==> config.mk <==
export PLATFORM = ihp-sg13g2
export DESIGN_NAME = ifid_pipe
export DESIGN_NICKNAME = d
export VERILOG_FILES = /design/src/rtl/ifid_pipe.sv
export SDC_FILE = /design/constraint.sdc
export NUM_CORES = 1
export LEC_CHECK = 0
export BUFFER_PORTS_ARGS = -buffer_cell sg13g2_buf_2
export CORE_UTILIZATION = 50
export CTS_CLUSTER_DIAMETER = 80
export CTS_CLUSTER_SIZE = 4
export DETAILED_ROUTE_END_ITERATION = 16
export PLACE_DENSITY = 0.78
export SYNTH_ARGS = -nofsm -noshare
export SYNTH_HDL_FRONTEND = slang
export SYNTH_SLANG_ARGS = --single-unit
==> constraint.sdc <==
create_clock -name clock -period 1.1 [get_ports clock]
set_input_delay 0 -clock clock [delete_from_list [all_inputs] [get_ports clock]]
set_output_delay 0 -clock clock [all_outputs]
set_load 0.01 [all_outputs]
==> src/rtl/ifid_pipe.sv <==
// IF/ID pipeline stage: skid FIFO absorbing fetch words during hazard stalls,
// feeding a registered instruction-field decoder with flush and bypass paths.
module ifid_pipe #(
   parameter int          PC_W        = 32,
   parameter int          DEPTH       = 2,
   parameter logic [31:0] NOP_INSTR   = 32'h0000_0000,
   parameter int          ZERO_UNUSED = 0
) (
   input  logic                       clock,
   input  logic                       reset_n,
   input  logic [PC_W-1:0]            PC4,
   input  logic [31:0]                instrucao,
   input  logic                       in_valid,
   output logic                       in_ready,
   input  logic                       IFIDWrite,
   input  logic                       flush,
   output logic                       out_valid,
   output logic [PC_W-1:0]            PC4_out,
   output logic [5:0]                 opcode,
   output logic [4:0]                 rs,
   output logic [4:0]                 rt,
   output logic [4:0]                 rd,
   output logic [4:0]                 shamt,
   output logic [5:0]                 funct,
   output logic [15:0]                address,
   output logic [25:0]                addressJump,
   output logic [$clog2(DEPTH+1)-1:0] count
);

   localparam int CW = $clog2(DEPTH+1);
   localparam int PW = $clog2(DEPTH);

   // Field pack order: opcode, rs, rt, rd, shamt, funct, address, addressJump.
   function automatic logic [73:0] decode(input logic [31:0] w);
      logic [5:0]  f_op;
      logic [4:0]  f_rs, f_rt, f_rd, f_sh;
      logic [5:0]  f_fn;
      logic [15:0] f_ad;
      logic [25:0] f_aj;
      f_op = w[31:26];
      f_rs = w[25:21];
      f_rt = w[20:16];
      f_rd = w[15:11];
      f_sh = w[10:6];
      f_fn = w[5:0];
      f_ad = w[15:0];
      f_aj = w[25:0];
      if (ZERO_UNUSED != 0) begin
         case (f_op)
            6'b000000: begin
               f_ad = '0;
               f_aj = '0;
            end
            6'b100011, 6'b101011, 6'b001001, 6'b001010, 6'b000100: begin
               f_rd = '0;
               f_sh = '0;
               f_fn = '0;
               f_aj = '0;
            end
            default: begin
               f_rs = '0;
               f_rt = '0;
               f_rd = '0;
               f_sh = '0;
               f_fn = '0;
               f_ad = '0;
            end
         endcase
      end
      return {f_op, f_rs, f_rt, f_rd, f_sh, f_fn, f_ad, f_aj};
   endfunction

   localparam logic [73:0] NOP_FIELDS = decode(NOP_INSTR);

   logic [PC_W-1:0] mem_pc [DEPTH];
   logic [31:0]     mem_in [DEPTH];
   logic [PW-1:0]   wr_ptr, rd_ptr;
   logic [73:0]     fields_q;

   logic            xfer, load, pop, bypass, push;
   logic            sel_valid;
   logic [PC_W-1:0] sel_pc;
   logic [31:0]     sel_instr;

   assign in_ready = reset_n && !flush && (count < CW'(DEPTH));
   assign xfer     = in_valid && in_ready;
   assign load     = IFIDWrite && !flush;
   assign pop      = load && (count != '0);
   assign bypass   = load && (count == '0) && xfer;
   assign push     = xfer && !bypass;

   assign {opcode, rs, rt, rd, shamt, funct, address, addressJump} = fields_q;

   always_comb begin
      sel_valid = 1'b0;
      sel_pc    = '0;
      sel_instr = NOP_INSTR;
      if (pop) begin
         sel_valid = 1'b1;
         sel_pc    = mem_pc[rd_ptr];
         sel_instr = mem_in[rd_ptr];
      end else if (bypass) begin
         sel_valid = 1'b1;
         sel_pc    = PC4;
         sel_instr = instrucao;
      end
   end

   // Storage needs no reset: occupancy alone decides what is live.
   always_ff @(posedge clock) begin
      if (push) begin
         mem_pc[wr_ptr] <= PC4;
         mem_in[wr_ptr] <= instrucao;
      end
   end

   always_ff @(posedge clock or negedge reset_n) begin
      if (!reset_n) begin
         count     <= '0;
         wr_ptr    <= '0;
         rd_ptr    <= '0;
         out_valid <= 1'b0;
         PC4_out   <= '0;
         fields_q  <= NOP_FIELDS;
      end else if (flush) begin
         count     <= '0;
         wr_ptr    <= '0;
         rd_ptr    <= '0;
         out_valid <= 1'b0;
         PC4_out   <= '0;
         fields_q  <= NOP_FIELDS;
      end else begin
         if (push) wr_ptr <= wr_ptr + PW'(1);
         if (pop)  rd_ptr <= rd_ptr + PW'(1);
         case ({push, pop})
            2'b10:   count <= count + CW'(1);
            2'b01:   count <= count - CW'(1);
            default: count <= count;
         endcase
         if (load) begin
            out_valid <= sel_valid;
            PC4_out   <= sel_pc;
            fields_q  <= decode(sel_instr);
         end
      end
   end

endmodule

==> qor.yml, run 1 <==
yosysSeqAreaShare_pct: 59.5
skew_ns: 0.00735
synth_cells: 706
ys_warn_count: 1
coreArea_sq_mm: 0.0319
die_area_sq_mm: 0.0463
cp_common_cell: "buf_8"
hpwl_microns: 22900
start_kind: "register"
grt_overflow: 0
worstSetupEndpointType: "register"
antennaDiodeCount: 0
path_cells: "nand2b_1, nand4_1, or2_2, buf_8, buf_8, mux2_1"
violations: "max-fanout violations, negative setup slack"
clk_pin_slew_ns: 0.03
power_density_mw_per_mm2: 887
drcViolationCount: 0
irDropWorstVdd_v: 0.0111
drt_iter0_drc: 282
post_dp_cell_area_sq_mm: 0.0191
clkPwrFrac_pct: 32.7
drive_above_1_share_pct: 26.7
cp.required_ns: 1.35
root_buffer: "buf_8"
post-place-ws_ns: -0.0959
setup_ws_ns: -0.0325
area_growth_pct: 37.7
drv_fanout: 1
drt_first_pass_iters: 5
slowest_delay_ns: 0.23
rsz0062_at_grt: "true"
design_power_total_uw: 19800
cts_buffer_depth: 3
hold_violations: 0
status: "complete, but fails checks"
period_needed_ns: 1.13
die_h_microns: 215
die_x_microns: 215
grt_max_degree: 17
hold_class: "in2async"
fin_crit_sh_pct: 103
initial_core_util_pct: 50.9
cts_tree: "done"
taps: 0
netSwitchingFraction_pct: 16.4
clk_latency_ns: 0.37
power.share.sequential_pct: 57.5
io_pins: 179
maxCapViolations: 0
ys_ff_latch: 197
io_buffers: 178
antenna_found_initial: 0
wl_per_cell_microns: 27.7
combPwrFrac_pct: 9.8
track_usage_pct: 9.11
n_fill_cell: 1325
synth_area_sq_mm: 0.0162
relSlewSlack_pct: 89.6
crit_fanout: 7
p_int_uw: 16600
path_buf_inv: 2
crit_type: "reg2reg"
grt_pass1_vias: 7065
p_leak_uw: 0.811
synthesis.area_per_instance_sq_um: 23.0
final_nets: 1232
multiInputGateArea_sq_mm: 0.00551
vias_per_cell: 5.58
htreeDepth: 5
cts_made_buffers: 49
place_congestion: 0.570
row_count: 47
critPathTopFamily: "simple AND/OR/NAND/NOR gates"
wl_microns: 32300
drv_slew: 0
switching_power_uw: 3240
seq_area_sq_mm: 0.00965
slowest_stage: "or2_2"
antenna_left: 0
final_area_sq_mm: 0.0224
setup_viol: 103
ys_types: 25
vias: 6501
max_freq_mhz: 883
tightest_slew_ns: 0.260
grt_pass1_wl_microns: 48900
clock-sinks: 197
arrival_ns: 1.38
[synth_stat cells (all sizes together)]
| cell type | number | area (sq um) |
|---|---|---|
| inv | 4 | 21.8 |
| a21oi | 66 | 599 |
| dfrbpq | 197 | 9650 |
| nor3 | 2 | 25.4 |
| nand2b | 2 | 18.1 |
| nor2 | 69 | 504 |
| buf | 94 | 1070 |
| nand2 | 2 | 14.5 |
| xnor2 | 1 | 14.5 |
| and2 | 1 | 9.07 |
| nand4 | 1 | 10.9 |
| or3 | 2 | 25.4 |
| and4 | 1 | 14.5 |
| tiehi | 1 | 7.26 |
| or2 | 3 | 27.2 |
| mux2 | 192 | 3480 |
| a21o | 1 | 12.7 |
| nor2b | 2 | 18.1 |
| a22oi | 65 | 705 |
[layer usage]
layer   GRT usage, %  up-vias  routed length, microns
Metal5             0        -                       0
Metal2          22.4     2960                   17400
Metal4        0.0857        0                     604
Metal3          14.7      103                   14200
Metal1             -     3438                       -
[power groups by stage]
| stage | Sequential, uW | Clock, uW | Combinational, uW |
|---|---|---|---|
| floorplan | 11400 | 0 | 1140 |
| global placement | 11400 | 0 | 1680 |
| detailed placement | 11500 | 0 | 1700 |
| CTS | 11400 | 6550 | 1900 |
| global route | 11500 | 6850 | 2100 |
| finish | 11400 | 6480 | 1940 |
[stage by stage]
step           instances  setup TNS, ns  hold slack (ns)  util, %
2_1_floorplan        833              0           0.0707        -
3_3_place_gp        1026              0            0.207     59.8
3_5_place_dp        1026          -4.05            0.209     59.8
4_1_cts             1154         -0.430          0.00809     68.9
5_1_grt             1166          -9.31           0.0270     70.1
6_report            1166          -1.32           0.0183     70.1
[timing repair]
| item | 4_1_cts | 5_1_grt |
|---|---|---|
| hold buffers | 67 | 0 |
| setup buffers | 7 | 12 |
| pin swaps | 5 | 20 |
| endpoints found under the setup margin | 125 | 174 |
| resized for setup | 27 | 29 |
| endpoints found under the hold margin | 195 | 0 |
[sequential cells by signal, indices dropped and copies added (netlist names)]
register / count
fields_q: 32
mem_in: 64
count: 2
PC4_out: 32
wr_ptr: 1
rd_ptr: 1
out_valid: 1
mem_pc: 64
[cell type report]
type	instances	area share, %
sequential	197	43.2
multi-input combinational	410	24.7
timing repair buffer	373	21.0
clock buffer	49	6.73
tie	128	4.16
clock inverter	5	0.122
inverter	4	0.0974
[cells in the final DEF, fill, tap and decap left out, drive strengths merged]
| cell | instances |
|---|---|
| dfrbpq | 197 |
| buf | 355 |
| a21o | 1 |
| a22oi | 65 |
| or2 | 3 |
| and4 | 1 |
| nand2b | 2 |
| inv | 9 |
| and2 | 1 |
| nor3 | 2 |
| nand2 | 2 |
| dlygate4sd3 | 67 |
| mux2 | 192 |
| nand4 | 1 |
| xnor2 | 1 |
| a21oi | 66 |
| nor2 | 69 |
| nor2b | 2 |
| tiehi | 128 |
| or3 | 2 |
[path summary, 6_finish.rpt]
kind,from,slack (ns),to,cells past startpoint
worst min-delay path,reset_n,0.02,count[1],2
worst min register to register,PC4_out[23],0.30,PC4_out[23],2
min in group clock,reset_n,0.12,wr_ptr,6
max in group asynchronous,reset_n,0.58,PC4_out[26],4
worst max-delay path,count[0],-0.03,mem_pc[1][1],6
worst max register to register,count[0],-0.03,mem_pc[1][1],6
[cell families (layout without fill, tap and decap cells)]
logic type	after synthesis	count (layout)	synth area share (%)
simple gates	85	85	4.11
xor+xnor	1	1	0.0894
other cells	1	128	0.0447
mux	192	192	21.5
compound gates	132	132	8.11
buf+inv	98	431	6.72
flops	197	197	59.5
Power figures use the tool's default switching activity.
==> inputs of run 2 (changes only) <==
CORE_UTILIZATION = 56   (was 50)
PLACE_DENSITY = 0.82   (was 0.78)
clock period = 1.29 ns   (was 1.1 ns; I/O delays follow)
==> run 2 against run 1 <==
  * The run ends with max-fanout violations unresolved
  * Clock-buffer cell count is the same
  * Global-route usage grew 1.2 points
  * Register-to-register slack gained 0.09 ns
  * Largest cell class unchanged
==> qor.yml, run 2 (synthesis gave the netlist of run 1 again) <==
clk_pin_slew_ns: 0.03
io_pins: 179
clk_latency_ns: 0.38
drt_first_pass_iters: 4
drcViolationCount: 0
cts_buffer_depth: 3
drv_fanout: 1
relSlewSlack_pct: 89.4
drv_slew: 0
drt_iter0_drc: 292
vias_per_cell: 5.63
fin_crit_sh_pct: 95.2
htreeDepth: 5
period_needed_ns: 1.23
vias: 6464
wl_per_cell_microns: 28.2
wl_microns: 32300
crit_fanout: 6
violations: "max-fanout violations"
worstSetupEndpointType: "register"
instances_no_fill: 1149
path_buf_inv: 3
track_usage_pct: 10.3
taps: 0
critPathTopFamily: "simple AND/OR/NAND/NOR gates"
cp_common_cell: "buf_1"
tightest_slew_ns: 0.266
hpwl_microns: 22400
die_area_sq_mm: 0.0421
slowest_stage: "dfrbpq_1"
status: "complete, but fails checks"
start_kind: "register"
root_buffer: "buf_8"
p_leak_uw: 0.623
setup_viol: 0
drive_above_1_share_pct: 23.6
row_count: 44
hold_class: "in2reg"
crit_type: "reg2reg"
max_freq_mhz: 814
place_inst: 1025
slowest_delay_ns: 0.22
cp.required_ns: 1.54
cts_tree: "done"
final_nets: 1215
antenna_found_initial: 0
maxCapViolations: 0
grt_overflow: 0
area_growth_pct: 32.1
final_cell_mix: "197 x dfrbpq_1, 197 x buf_2, 192 x mux2_1, 128 x tiehi, 70 x dlygate4sd3_1"
io_buffers: 178
largestRegisters: "mem_in: 64 flops, mem_pc: 64 flops"
die_x_microns: 205
hold_violations: 0
cts_made_buffers: 49
antenna_left: 0
clock-sinks: 197
design_power_total_uw: 16900
die_h_microns: 205
skew_ns: 0.00695
power_density_mw_per_mm2: 787
coreArea_sq_mm: 0.0283
grt_max_degree: 17
rsz0062_at_grt: "true"
grt_pass1_vias: 6950
path_cells: "nand2b_1, nand4_1, buf_1, or2_1, buf_2, buf_1, mux2_1"
irDropWorstVdd_v: 0.0148
arrival_ns: 1.48
place_congestion: 0.581
grt_pass1_wl_microns: 49800
initial_core_util_pct: 57.4
antennaDiodeCount: 0
## run 2: changes by cell type in the layout (fill, tap and decap cells not counted), moves of 6 or more
cell	before	now
buf_8	67	43
buf_1	53	66
buf_4	7	13
buf_16	27	16
## run 2: metal layers
metal | share of wire, % | routed length [microns] | vias to the layer above | global-route usage [%]
Metal5 | 0 | 0 | - | 0
Metal4 | 1.6 | 510 | 0 | 0.158
Metal3 | 43 | 13900 | 89 | 16.1
Metal2 | 56 | 18000 | 2978 | 26.1
Metal1 | - | - | 3397 | -
## run 2: repair_timing
action,in CTS,in global routing
setup buffers,0,0
setup endpoints to repair,0,43
hold endpoints to repair,198,0
hold buffers,70,0
resized for setup,0,8
## run 2: final timing paths
| kind | from | endpoint | slack, ns | cells past startpoint |
|---|---|---|---|---|
| worst max-delay path | count[0] | mem_pc[1][28] | 0.06 | 7 |
| worst min-delay path | PC4[26] | mem_pc[0][26] | 0.20 | 3 |
| worst max register to register | count[0] | mem_pc[1][28] | 0.06 | 7 |
| worst min register to register | PC4_out[18] | PC4_out[18] | 0.30 | 2 |
| max in group asynchronous | reset_n | fields_q[70] | 0.33 | 5 |
| min in group asynchronous | reset_n | rd_ptr | 0.24 | 2 |
## run 2: worst register-to-register path, stage delays in order, from the launching register on
cell	delay (ns)
dfrbpq_1	0.22
nand2b_1	0.11
nand4_1	0.14
buf_1	0.11
or2_1	0.13
buf_2	0.12
buf_1	0.13
mux2_1	0.15
## run 2: area by class of cell
type / instances / area, sq um
Clock buffer: 49 / 1500
Clock inverter: 5 / 27.2
Fill cell: 1058 / 6810
Inverter: 4 / 21.8
Multi-Input combinational cell: 410 / 5480
Sequential cell: 197 / 9650
Tie cell: 128 / 929
Timing Repair Buffer: 356 / 3830
## run 2: through the flow
| stage | hold slack [ns] | setup TNS [ns] | cell area [sq um] | utilization, % | worst slack, ns |
|---|---|---|---|---|---|
| 6_report | 0.198 | 0 | 21500 | 75.9 | 0.0618 |
| 5_1_grt | 0.170 | -0.236 | 21500 | 75.9 | -0.0304 |
| 3_3_place_gp | 0.190 | 0 | 18700 | 66.3 | 0.105 |
| 4_1_cts | 0.180 | 0 | 21400 | 75.8 | 0.0489 |
| 2_1_floorplan | 0.0707 | 0 | 17200 | - | 0.214 |
| 3_5_place_dp | 0.189 | 0 | 18700 | 66.3 | 0.0612 |
## run 2: power by group
group          total (uW)  internal (uW)  switching, uW
clock network        5550           3690           1860
registers            9730           9410            322
logic                1590            980            608
total               16900          14100           2790
==> inputs of run 3 (changes only) <==
CELL_PAD_IN_SITES_DETAIL_PLACEMENT = 0   (was not set)
CELL_PAD_IN_SITES_GLOBAL_PLACEMENT = 1   (was not set)
CORE_UTILIZATION = 46   (was 56)
PLACE_DENSITY = not set   (was 0.82)
PLACE_DENSITY_LB_ADDON = 0.1   (was not set)
==> run 3 against run 2 <==
  * The run still ends with max-fanout violations unresolved
  * Critical path depth down 1
  * First-iteration DRC count down 18%
  * Sequential power is essentially flat
  * Register-to-register slack better by 0.04 ns
  * Total power fell by 0.51%
  * Critical endpoint is now mem_in[0][0]
  * Fmax increased by 3.6%
  * Die area rose by 18%
  * Clock-buffer cell count stayed put
  * Non-clock buffer count down 12
  * Combinational power shrank 3%
  * Sequential cell count unchanged
  * Sequential share of layout area rose by 0.48 points
==> qor.yml, run 3 (synthesis gave the netlist of run 1 again) <==
io_buffers: 178
drv_slew: 0
antenna_left: 0
drt_first_pass_iters: 4
die_area_sq_mm: 0.0497
final_nets: 1203
irDropWorstVdd_v: 0.00814
vias: 6259
cts_tree: "done"
mostFrequentLayoutCell: "buf_2"
slowest_stage: "mux2_1"
worstSetupEndpoint: "mem_in[0][0]"
initial_core_util_pct: 46.8
cts_made_buffers: 49
final_area_sq_mm: 0.0212
path_cells: "nor2_2, nand4_1, nor2_1, buf_4, buf_1, mux2_1"
grt_max_degree: 17
place_inst: 1013
rsz0062_at_grt: "false"
status: "complete, but fails checks"
r2r_end: "mem_in[0][0]"
relSlewSlack_pct: 89.7
crit_fanout: 8
die_x_microns: 223
antennaDiodeCount: 0
p_leak_uw: 1.01
drive_above_1_share_pct: 23.5
cp.required_ns: 1.55
drv_fanout: 1
place_congestion: 0.563
track_usage_pct: 8.46
wl_microns: 31400
violations: "max-fanout violations"
clock-sinks: 197
hpwl_microns: 24000
post_dp_cell_area_sq_mm: 0.0185
grt_pass1_vias: 7088
drt_iter0_drc: 239
timing.hold.ws_ns: 0.0647
period_needed_ns: 1.19
skew_ns: 0.00709
design_power_total_uw: 16800
row_count: 49
drcViolationCount: 0
hold_class: "in2async"
vias_per_cell: 5.50
r2r_cells: 6
final_cell_mix: "206 x buf_2, 197 x dfrbpq_1, 192 x mux2_1, 128 x tiehi, 70 x dlygate4sd3_1"
clk_latency_ns: 0.37
regToRegStartpoint: "count[1]"
arrival_ns: 1.44
fin_crit_sh_pct: 91.9
tightest_slew_ns: 0.258
largestRegisters: "mem_in: 64 flops, mem_pc: 64 flops"
htreeDepth: 5
power_density_mw_per_mm2: 791
area_growth_pct: 30.7
hold_violations: 0
instances_no_fill: 1137
grt_overflow: 0
taps: 0
io_pins: 179
worstSetupEndpointType: "register"
ff2ff_setup_slack_ns: 0.10
root_buffer: "buf_8"
setup_viol: 0
coreArea_sq_mm: 0.0347
setup_tns_ns: 0
start_kind: "register"
wl_per_cell_microns: 27.6
antenna_found_initial: 0
maxCapViolations: 0
die_h_microns: 223
crit_start: "count[1]"
crit_type: "reg2reg"
clk_pin_slew_ns: 0.03
n_fill_cell: 1686
grt_pass1_wl_microns: 48700
max_freq_mhz: 843
slowest_delay_ns: 0.20
cts_buffer_depth: 3
run 3: critical path: cells and delay by family (launching register included):
kind	cells	cell delay, ns
buf+inv	2	0.33
simple gates	3	0.36
flops	1	0.18
mux	1	0.20
run 3: worst min path at each step:
stage,start,end,slack (ns)
4_1_cts,reset_n,PC4_out[25],0.05
3_3_place_gp,flush,count[0],0.18
2_1_floorplan,reset_n,in_ready,0.07
6_report,reset_n,PC4_out[25],0.06
3_5_place_dp,flush,count[1],0.19
5_1_grt,reset_n,PC4_out[25],0.05
run 3: layout make-up:
cell class	instances	area [sq um]	share of cell area, %
Multi-Input combinational cell	410	5480	25.8
Tie cell	128	929	4.38
Sequential cell	197	9650	45.5
Inverter	4	21.8	0.103
Clock buffer	49	1500	7.09
Timing Repair Buffer	344	3610	17.0
Clock inverter	5	27.2	0.128
run 3: routing by layer:
layer / routed length (microns) / part of all wire, % / GRT usage (%)
Metal5: 0 / 0 / 0
Metal4: 195 / 0.62 / 0
Metal3: 13700 / 43 / 13.5
Metal2: 17600 / 56 / 21.1
run 3: report_power, final:
| part | internal (uW) | switching, uW | total [uW] |
|---|---|---|---|
| clock | 3690 | 1830 | 5520 |
| combinational | 963 | 581 | 1540 |
| sequential | 9410 | 312 | 9720 |
| total | 14100 | 2720 | 16800 |
run 3: metrics by stage:
step	utilization [%]	worst slack (ns)
after floorplan	-	0.214
after global placement	53.5	0.0782
after detailed placement	53.5	0.0489
after CTS	61.2	0.0862
after global routing	61.2	0.00366
final	61.2	0.104
run 3: what timing repair did:
item | in CTS | in global routing
gates resized for setup | 0 | 3
endpoints found under the setup margin | 0 | 9
setup buffers | 0 | 0
hold endpoints to repair | 196 | 0
hold buffers | 70 | 0
